$ cat src/rtl/light_pkg.sv
// Shared light codes, controller state encoding and the per-road light helper
// used by the multi-approach intersection controller.
package light_pkg;

  typedef enum logic [1:0] {
    RED    = 2'd0,
    GREEN  = 2'd1,
    YELLOW = 2'd2
  } light_t;

  typedef enum logic [1:0] {
    S_GREEN  = 2'd0,
    S_YELLOW = 2'd1,
    S_ALLRED = 2'd2
  } state_t;

  // Light shown by one road given the controller state and the owning road.
  function automatic light_t road_light(state_t st, int unsigned cur, int unsigned road);
    light_t code;
    code = RED;
    if (road == cur) begin
      if (st == S_GREEN) begin
        code = GREEN;
      end else if (st == S_YELLOW) begin
        code = YELLOW;
      end
    end
    return code;
  endfunction

endpackage

$ cat src/rtl/multi_road_ctrl_if.sv
// Sensor/light bundle between the intersection controller and its roads.
// The controller side uses the master modport.
interface multi_road_ctrl_if #(
  parameter int N_ROADS = 4,
  parameter int IDX_W   = $clog2(N_ROADS)
);
  logic [N_ROADS-1:0]   car_on;
  logic [2*N_ROADS-1:0] light;
  logic [IDX_W-1:0]     phase_id;
  logic                 phase_start;
  logic [N_ROADS-1:0]   demand;

  modport master (
    input  car_on,
    output light,
    output phase_id,
    output phase_start,
    output demand
  );

  modport slave (
    output car_on,
    input  light,
    input  phase_id,
    input  phase_start,
    input  demand
  );
endinterface

$ cat src/rtl/rr_next_sel.sv
// Round-robin pick of the next demanded road after cur; returns road 0 and
// found=0 when no other road has demand.
module rr_next_sel #(
  parameter int N_ROADS = 4,
  parameter int IDX_W   = $clog2(N_ROADS)
) (
  input  logic [N_ROADS-1:0] demand,
  input  logic [IDX_W-1:0]   cur,
  output logic [IDX_W-1:0]   nxt,
  output logic               found
);
  logic [IDX_W-1:0]   cand_idx [1:N_ROADS-1];
  logic [N_ROADS-1:1] cand_dem;

  for (genvar gi = 1; gi < N_ROADS; gi++) begin : g_cand
    assign cand_idx[gi] = IDX_W'((int'(cur) + gi) % N_ROADS);
    assign cand_dem[gi] = demand[cand_idx[gi]];
  end

  // Scan farthest first so the closest demanded road after cur wins.
  always_comb begin
    nxt   = '0;
    found = 1'b0;
    for (int k = N_ROADS - 1; k >= 1; k--) begin
      if (cand_dem[k]) begin
        nxt   = cand_idx[k];
        found = 1'b1;
      end
    end
  end
endmodule

$ cat src/rtl/multi_road_ctrl.sv
// N-approach intersection controller: road 0 rests green, other roads are
// served round-robin with min/max green, yellow and all-red intervals.
module multi_road_ctrl
  import light_pkg::*;
#(
  parameter int N_ROADS   = 4,
  parameter int IDX_W     = $clog2(N_ROADS),
  parameter int CNT_W     = 8,
  parameter int MIN_GREEN = 10,
  parameter int MAX_GREEN = 40,
  parameter int YELLOW_T  = 4,
  parameter int ALLRED_T  = 2
) (
  input logic               clk,
  input logic               rst,
  multi_road_ctrl_if.master bus
);
  localparam logic [CNT_W-1:0] MIN_M1    = CNT_W'(MIN_GREEN - 1);
  localparam logic [CNT_W-1:0] MAX_M1    = CNT_W'(MAX_GREEN - 1);
  localparam logic [CNT_W-1:0] YEL_M1    = CNT_W'(YELLOW_T - 1);
  localparam logic [CNT_W-1:0] AR_M1     = CNT_W'(ALLRED_T - 1);
  localparam logic [CNT_W-1:0] TIMER_SAT = {CNT_W{1'b1}};
  localparam logic [2*N_ROADS-1:0] LIGHT_RST = {{(2*N_ROADS-2){1'b0}}, GREEN};

  state_t               state_reg, state_next;
  logic [IDX_W-1:0]     cur_reg, cur_next;
  logic [IDX_W-1:0]     nxt_reg, nxt_next;
  logic [CNT_W-1:0]     timer_reg, timer_next;
  logic [N_ROADS-1:0]   demand_reg, demand_next;
  logic [2*N_ROADS-1:0] light_reg, light_next;
  logic [IDX_W-1:0]     phase_id_reg, phase_id_next;
  logic                 phase_start_reg, phase_start_next;

  logic [N_ROADS-1:0] cur_onehot, nxt_onehot, green_mask, demand_set;
  logic               other_dem, car_cur, exit_green;
  logic [IDX_W-1:0]   sel_nxt;
  logic               sel_found;

  rr_next_sel #(
    .N_ROADS(N_ROADS),
    .IDX_W  (IDX_W)
  ) u_rr_next_sel (
    .demand(demand_reg),
    .cur   (cur_reg),
    .nxt   (sel_nxt),
    .found (sel_found)
  );

  for (genvar gi = 0; gi < N_ROADS; gi++) begin : g_road
    assign cur_onehot[gi] = (cur_reg == IDX_W'(gi));
    assign nxt_onehot[gi] = (nxt_reg == IDX_W'(gi));
    assign green_mask[gi] = (state_reg == S_GREEN) && cur_onehot[gi];
    // Lights are built from the next state so the bus is a plain register.
    assign light_next[2*gi +: 2] = road_light(state_next, 32'(cur_next), gi);
  end

  assign demand_set = demand_reg | (bus.car_on & ~green_mask);
  assign other_dem  = |(demand_reg & ~cur_onehot);
  assign car_cur    = bus.car_on[cur_reg];
  assign exit_green = (timer_reg >= MIN_M1) &&
                      ((other_dem && (!car_cur || timer_reg >= MAX_M1)) ||
                       (cur_reg != '0 && demand_reg == '0 && !car_cur));

  always_comb begin
    state_next       = state_reg;
    cur_next         = cur_reg;
    nxt_next         = nxt_reg;
    timer_next       = (timer_reg == TIMER_SAT) ? timer_reg : timer_reg + 1'b1;
    demand_next      = demand_set;
    phase_start_next = 1'b0;
    case (state_reg)
      S_GREEN: begin
        if (exit_green) begin
          state_next = S_YELLOW;
          timer_next = '0;
          nxt_next   = sel_found ? sel_nxt : '0;
        end
      end
      S_YELLOW: begin
        if (timer_reg >= YEL_M1) begin
          state_next = S_ALLRED;
          timer_next = '0;
        end
      end
      S_ALLRED: begin
        if (timer_reg >= AR_M1) begin
          state_next       = S_GREEN;
          timer_next       = '0;
          cur_next         = nxt_reg;
          phase_start_next = 1'b1;
          // Entry clear takes priority over a same-cycle sensor set.
          demand_next      = demand_set & ~nxt_onehot;
        end
      end
      default: begin
        state_next = S_GREEN;
        timer_next = '0;
      end
    endcase
    phase_id_next = (state_next == S_ALLRED) ? nxt_next : cur_next;
  end

  always_ff @(posedge clk or posedge rst) begin
    if (rst) begin
      state_reg       <= S_GREEN;
      cur_reg         <= '0;
      nxt_reg         <= '0;
      timer_reg       <= '0;
      demand_reg      <= '0;
      light_reg       <= LIGHT_RST;
      phase_id_reg    <= '0;
      phase_start_reg <= 1'b0;
    end else begin
      state_reg       <= state_next;
      cur_reg         <= cur_next;
      nxt_reg         <= nxt_next;
      timer_reg       <= timer_next;
      demand_reg      <= demand_next;
      light_reg       <= light_next;
      phase_id_reg    <= phase_id_next;
      phase_start_reg <= phase_start_next;
    end
  end

  assign bus.light       = light_reg;
  assign bus.phase_id    = phase_id_reg;
  assign bus.phase_start = phase_start_reg;
  assign bus.demand      = demand_reg;
endmodule
$ cat src/flat_wrapper.sv
// flat-port wrapper written by rule: the top's interface ports become plain ports
module multi_road_ctrl_flat import light_pkg::*;
#(
  parameter int N_ROADS   = 4,
  parameter int IDX_W     = $clog2(N_ROADS),
  parameter int CNT_W     = 8,
  parameter int MIN_GREEN = 10,
  parameter int MAX_GREEN = 40,
  parameter int YELLOW_T  = 4,
  parameter int ALLRED_T  = 2
)
  (clk, rst, bus_car_on, bus_light, bus_phase_id, bus_phase_start, bus_demand);
  multi_road_ctrl_if #(.N_ROADS(N_ROADS), .IDX_W(IDX_W)) bus_i ();
  input logic clk;
  input logic rst;
  input wire logic [$bits(bus_i.car_on)-1:0] bus_car_on;
  output wire logic [$bits(bus_i.light)-1:0] bus_light;
  output wire logic [$bits(bus_i.phase_id)-1:0] bus_phase_id;
  output wire logic [$bits(bus_i.phase_start)-1:0] bus_phase_start;
  output wire logic [$bits(bus_i.demand)-1:0] bus_demand;
  assign bus_i.car_on = bus_car_on;
  assign bus_light = bus_i.light;
  assign bus_phase_id = bus_i.phase_id;
  assign bus_phase_start = bus_i.phase_start;
  assign bus_demand = bus_i.demand;
  multi_road_ctrl #(.N_ROADS(N_ROADS), .IDX_W(IDX_W), .CNT_W(CNT_W), .MIN_GREEN(MIN_GREEN), .MAX_GREEN(MAX_GREEN), .YELLOW_T(YELLOW_T), .ALLRED_T(ALLRED_T)) u_core (.clk(clk), .rst(rst), .bus(bus_i));
endmodule
$ cat config.mk
export PLATFORM = ihp-sg13g2
export DESIGN_NAME = multi_road_ctrl_flat
export DESIGN_NICKNAME = d
export VERILOG_FILES = /design/src/rtl/light_pkg.sv /design/src/rtl/multi_road_ctrl_if.sv /design/src/rtl/rr_next_sel.sv /design/src/rtl/multi_road_ctrl.sv /design/src/flat_wrapper.sv
export SDC_FILE = /design/constraint.sdc
export NUM_CORES = 1
export LEC_CHECK = 0
export ABC_AREA = 0
export BUFFER_PORTS_ARGS = -buffer_cell sg13g2_buf_2
export CAP_MARGIN = 40
export CORE_AREA = 20 20 99 102
export CTS_BUF_LIST = sg13g2_buf_4 sg13g2_buf_8 sg13g2_buf_16
export CTS_CLUSTER_SIZE = 6
export DETAILED_ROUTE_END_ITERATION = 10
export DIE_AREA = 0 0 119 122
export PLACE_DENSITY_LB_ADDON = 0.25
export SYNTH_ARGS = -nofsm -noshare
export SYNTH_HDL_FRONTEND = slang
export SYNTH_SLANG_ARGS = --single-unit
$ cat constraint.sdc
create_clock -name clk -period 1.8 [get_ports clk]
set_input_delay 0.54 -clock clk [delete_from_list [all_inputs] [get_ports clk]]
set_output_delay 0.54 -clock clk [all_outputs]
set_load 0.05 [all_outputs]
==> run summary, run 1 <==
CP Launch Type: input pin
Cell taking the most area after synthesis: dfrbpq_1
Endpoints failing setup: 0
Share of cells above drive strength 1: 17.3%
Setup Crit Path Kind: in2reg
Total Power: 2.47 mW
Largest net degree at the start of global routing: 9
CTS max path bufs: 2
Pleak: 192 nW
FP Rows: 20
Outcome: finished, final reports clean
Power Density: 814 mW/mm²
Slew headroom: 87.6%
WP depth: 6
Top cells by area, synth: dfrbpq_1 53%, a21oi_1 5.8%, nor2_1 5.7%
Post-Route WL: 4740 µm
Average via count per standard cell: 6.15
Initial antenna violation count: 0
Synth unique cells: 34
Period utilization: 83.2%
Syn Std Cell Area: 0.00268 mm²
Synth warn: 1
CP peak stage delay: 0.24 ns
CP Cell Sequence: buf_2 > mux4_1 > or4_1 > a221oi_1 > a21oi_1 > nor2_1
Top_reg_cell synth: dfrbpq_1
Initial Util: 45.0%
Iteration-0 DRC count of the detailed router: 69
Cts repair resizes: 0
R2R cell count: 7
Well-Tap Cells: 0
Synth Register Bits: 29
Area growth syn-to-layout: 13.2%
Syn_nets: 163
Clk sinks: 29
Final hold vios: 0
Number of global-route vias before repair: 1,175
Grt total ovfl: 0
Antenna fix cells: 0
Setup repair after global routing missed its margin: false
Maxcap violations: 0
Post-synth top cells: 29 x dfrbpq_1, 21 x nor2_1, 17 x a21oi_1
Via Count: 1,206
Die Height: 122 µm
DRT antenna net count: 0
# IOs: 21
Reg clk slew, reported paths: 0.04 ns
IO Port Bufs: 20
Post-synthesis area per instance: 17.0 µm²
Crit path time final: 1.50 ns
Worst path buffer plus inverter count: 1
Nets: 201
Total Routing Usage GR: 4.86%
Class of the worst hold path: reg2reg
Count leader, synth: dfrbpq_1
DR WL/cell: 24.2 µm
First-pass GRT wire length: 7370 µm
DIE WIDTH: 119 µm
CTS Hold Bufs: 0
Syn Inst Count: 157
Die Area: 0.0145 mm²
Worst Hold Depth: 2
Post CTS Setup Buffer Count: 0
Cell family with the largest share of critical-path delay: compound AO/OA/AOI/OAI gates
Tightest Pin Transition: 0.312 ns
Core area: 0.00595 mm²
FMAX: 668 MHz
CTS root buf: buf_4
TritonCTS clock tree: done
Worst Path Max Fanout: 5
RD Place Congestion: 0.501
Max-fanout violation count: 0
Max IR drop VDD: 3.58 mV
Worst skew pair latency: 0.22 ns
Pre-antenna DRT Iters: 4
Total CTS buffers: 9
CP Capture Type: flop
Pins Over Slew Limit: 0
Worst Path Required: 1.89 ns
Residual DRC: 0
Crit path DAT: 1.58 ns
Crit path max-delay cell type: a21oi_1
H-tree Lvls: 3
Worst Clk Skew: 0.00453 ns
Setup_tns: 0 ns
Seq/Total Area, Yosys: 53.1%
Final HPWL DP: 3740 µm
Yosys top cell area share: 53.1%
-- cell families (layout without fill, tap and decap cells) --
| family | after synthesis | after routing | synth area share [%] |
|---|---|---|---|
| and+or+nand+nor | 70 | 70 | 23.5 |
| AOI/OAI and AO/OA | 37 | 37 | 13.6 |
| DFF | 29 | 29 | 53.1 |
| buffers and inverters | 13 | 52 | 3.86 |
| muxes | 6 | 6 | 4.95 |
| xor gates and xnor gates | 2 | 2 | 1.08 |
-- stage by stage --
stage          worst slack [ns]  hold WS, ns  util, %  std cells  area [µm²]
2_1_floorplan             0.268        0.294        -        157        2680
3_3_place_gp              0.161        0.314     48.4        184        2880
6_report                  0.302        0.335     50.9        196        3030
3_5_place_dp              0.116        0.322     48.4        184        2880
5_1_grt                   0.215        0.356     50.9        196        3030
4_1_cts                   0.334        0.333     50.9        196        3030
-- final cells by class --
type                            instances  area, µm²
Fill cell                             360       2920
Clock buffer                            9        131
Timing Repair Buffer                   31        261
Sequential cell                        29       1420
Clock inverter                          3       16.3
Inverter                                9       49.0
Multi-Input combinational cell        115       1150
-- power by group --
group / internal, mW / switching, mW
combinational: 0.323 / 0.529
sequential: 1.16 / 0.116
clock: 0.187 / 0.152
-- per-layer routing --
| metal | global-route usage, % | wire length, µm | vias to the layer above |
|---|---|---|---|
| Metal3 | 7.32 | 2050 | 22 |
| Metal4 | 0 | 146 | 0 |
| Metal2 | 13.0 | 2550 | 534 |
| Metal1 | - | - | 650 |
| Metal5 | 0 | 0 | - |
-- final timing paths --
kind                       slack [ns]                start              endpoint
max reg2reg                      0.33    u_core.cur_reg[0]   u_core.bus.light[3]
min                              0.33  u_core.timer_reg[4]   u_core.timer_reg[4]
min reg2reg                      0.33  u_core.timer_reg[4]   u_core.timer_reg[4]
min in group asynchronous        0.68                  rst   u_core.timer_reg[1]
max in group asynchronous        0.83                  rst  u_core.bus.demand[3]
max                              0.30        bus_car_on[2]   u_core.bus.light[3]
-- worst reg2reg max path, delay by kind of cell (launching register included) --
family | cells | stage delay (ns)
flops | 1 | 0.25
simple gates | 2 | 0.24
compound gates | 4 | 0.69
buf+inv | 1 | 0.17
-- placed cells by master, fill, tap and decap left out, drive strengths merged, types with 4 or more instances in the layout --
cell	Yosys	final
a21oi	17	17
a22oi	6	6
buf	4	40
dfrbpq	29	29
inv	9	12
mux2	5	5
nand2	13	13
nor2	22	22
nor2b	6	6
nor3	4	4
o21ai	10	10
Note: power is estimated with default switching activity, not from simulation.
==> inputs of run 2 (changes only) <==
==> constraint.sdc (replaced) <==
create_clock -name clk -period 1.4 [get_ports clk]
set_input_delay 0.42 -clock clk [delete_from_list [all_inputs] [get_ports clk]]
set_output_delay 0.42 -clock clk [all_outputs]
set_load 0.05 [all_outputs]
==> run summary, run 2 (synthesis results as in run 1) <==
Worst hold slack: 0.336 ns (was 0.335 ns)
Antenna fix cells: 0 (unchanged)
Crit path DAT: 1.44 ns (was 1.58 ns)
Clk sinks: 29 (unchanged)
Register Area: 0.00142 mm² (about the same)
Switching portion of total power: 31.7% (was 32.3%)
DR WL/cell: 21.7 µm (was 24.2 µm)
DIE WIDTH: 119 µm (unchanged)
RD Place Congestion: 0.510 (was 0.501)
Tightest Pin Transition: 0.222 ns (was 0.312 ns)
Pleak: 187 nW (was 192 nW)
Internal power: 2.23 mW (was 1.67 mW)
Worst Clk Skew: 0.00844 ns (was 0.00453 ns)
Residual DRC: 0 (unchanged)
CTS max path bufs: 2 (unchanged)
Pre-antenna DRT Iters: 4 (unchanged)
Worst Path Max Fanout: 5 (unchanged)
H-tree Lvls: 3 (unchanged)
Post-Route WL: 4580 µm (was 4740 µm)
Crit path time final: 1.34 ns
CP Launch Type: flop (was input pin)
IO Port Bufs: 20 (unchanged)
CP Capture Type: flop (unchanged)
First-pass GRT wire length: 7630 µm (was 7370 µm)
Maxcap violations: 0 (unchanged)
DRT antenna net count: 0 (unchanged)
Area growth syn-to-layout: 19.2% (was 13.2%)
Flop2flop setup slack: 0.06 ns (was 0.33 ns)
Fin cells: 211 (was 196)
Outcome: finished, final reports clean (unchanged)
Largest net degree at the start of global routing: 9 (unchanged)
Iteration-0 DRC count of the detailed router: 61 (was 69)
Max-fanout violation count: 0 (unchanged)
Total Power: 3.27 mW (was 2.47 mW)
CTS Hold Bufs: 0 (unchanged)
P_sw: 1.04 mW (was 797 µW)
Initial Util: 45.0% (unchanged)
Reg clk slew, reported paths: 0.04 ns (about the same)
Multi-input gate area: 0.00116 mm² (was 0.00115 mm²)
Number of global-route vias before repair: 1,288 (was 1,175)
Setup Crit Path Kind: reg2reg (was in2reg)
Die Height: 122 µm (unchanged)
Commonest non-fill, non-tap cells in the layout: 27 x dfrbpq_1, 22 x buf_1, 21 x nor2_1, 21 x buf_2, 16 x a21oi_1 (was 29 x dfrbpq_1, 21 x nor2_1, 20 x buf_2)
Fillers: 349 (was 360)
Max IR drop VDD: 8.91 mV (was 3.58 mV)
FMAX: 744 MHz
Sequential power share: 50.6% (was 51.7%)
TritonCTS clock tree: done (unchanged)
Comb pwr share: 35.9% (was 34.6%)
Clk pwr share: 13.6% (was 13.7%)
Placed cell count: 198 (was 184)
Power Density: 1020 mW/mm² (was 814 mW/mm²)
Period utilization: 96.0%
Setup repair after global routing missed its margin: true (was false)
Initial antenna violation count: 0 (unchanged)
Setup_tns: 0 ns (unchanged)
Total Routing Usage GR: 4.87% (was 4.86%)
Worst Path Required: 1.50 ns (was 1.89 ns)
FP Rows: 20 (unchanged)
Core area: 0.00595 mm² (unchanged)
Share of cells above drive strength 1: 19.4% (was 17.3%)
Final hold vios: 0 (unchanged)
Endpoints failing setup: 0 (unchanged)
Worst skew pair latency: 0.22 ns (about the same)
Via Count: 1,242 (was 1,206)
Grt total ovfl: 0 (unchanged)
Class of the worst hold path: reg2reg (unchanged)
Slew headroom: 91.1% (was 87.6%)
Average via count per standard cell: 5.89 (was 6.15)
Most common cell after layout, fill and taps aside: dfrbpq_1 (unchanged)
Pins Over Slew Limit: 0 (unchanged)
Well-Tap Cells: 0 (unchanged)
Nets: 216 (was 201)
Final HPWL DP: 3590 µm (was 3740 µm)
Total CTS buffers: 9 (unchanged)
# IOs: 21 (unchanged)
CTS root buf: buf_4 (unchanged)
Die Area: 0.0145 mm² (unchanged)
[run 2: what timing repair did]
action	4_1_cts	5_1_grt
setup buffers	0	1
setup endpoints to repair	0	13
gates resized for setup	0	4
endpoints found under the hold margin	0	0
[run 2: through the flow]
| stage | setup WS [ns] | instance area [µm²] | util [%] |
|---|---|---|---|
| after global placement | -0.0975 | 3010 | 50.6 |
| final | 0.0553 | 3190 | 53.6 |
| after floorplan | -0.00567 | 2680 | - |
| after detailed placement | -0.112 | 3010 | 50.6 |
| after global routing | -0.0174 | 3190 | 53.6 |
| after CTS | 0.0386 | 3160 | 53.0 |
[run 2: critical path, cell delays in order, from the launching register on]
cell      delay (ns)
dfrbpq_2        0.22
buf_8           0.09
or4_2           0.23
o21ai_1         0.07
a21o_1          0.14
a221oi_1        0.07
buf_2           0.11
a21o_1          0.16
or2_2           0.15
[run 2: path summary, 6_finish.rpt]
check	from	end	depth (start not counted)
max	u_core.cur_reg[0]	u_core.bus.light[0]	8
min	u_core.timer_reg[4]	u_core.timer_reg[4]	2
max reg2reg	u_core.cur_reg[0]	u_core.bus.light[0]	8
min reg2reg	u_core.timer_reg[4]	u_core.timer_reg[4]	2
max in group asynchronous	rst	u_core.bus.demand[0]	4
min in group asynchronous	rst	u_core.state_reg[0]	2
[run 2: layout make-up]
cell class | count | area share, %
timing repair buffer | 46 | 12.9
multi-input combinational | 115 | 36.3
clock buffer | 9 | 4.10
inverter | 9 | 1.54
sequential | 29 | 44.7
clock inverter | 3 | 0.512
[run 2: layer usage]
layer	vias to the layer above	track usage (%)	wire, µm	share of wire [%]
Metal1	680	-	-	-
Metal2	540	12.3	2410	53
Metal3	22	7.79	2070	45
Metal4	0	0	103	2.2
Metal5	-	0	0	0
[run 2: power groups by stage]
| stage | combinational [mW] | sequential, mW | clock, mW |
|---|---|---|---|
| after floorplan | 0.673 | 1.80 | 0 |
| after global placement | 1.14 | 1.65 | 0 |
| after detailed placement | 1.15 | 1.65 | 0 |
| after CTS | 1.15 | 1.64 | 0.453 |
| after global routing | 1.28 | 1.68 | 0.493 |
| final | 1.17 | 1.65 | 0.444 |
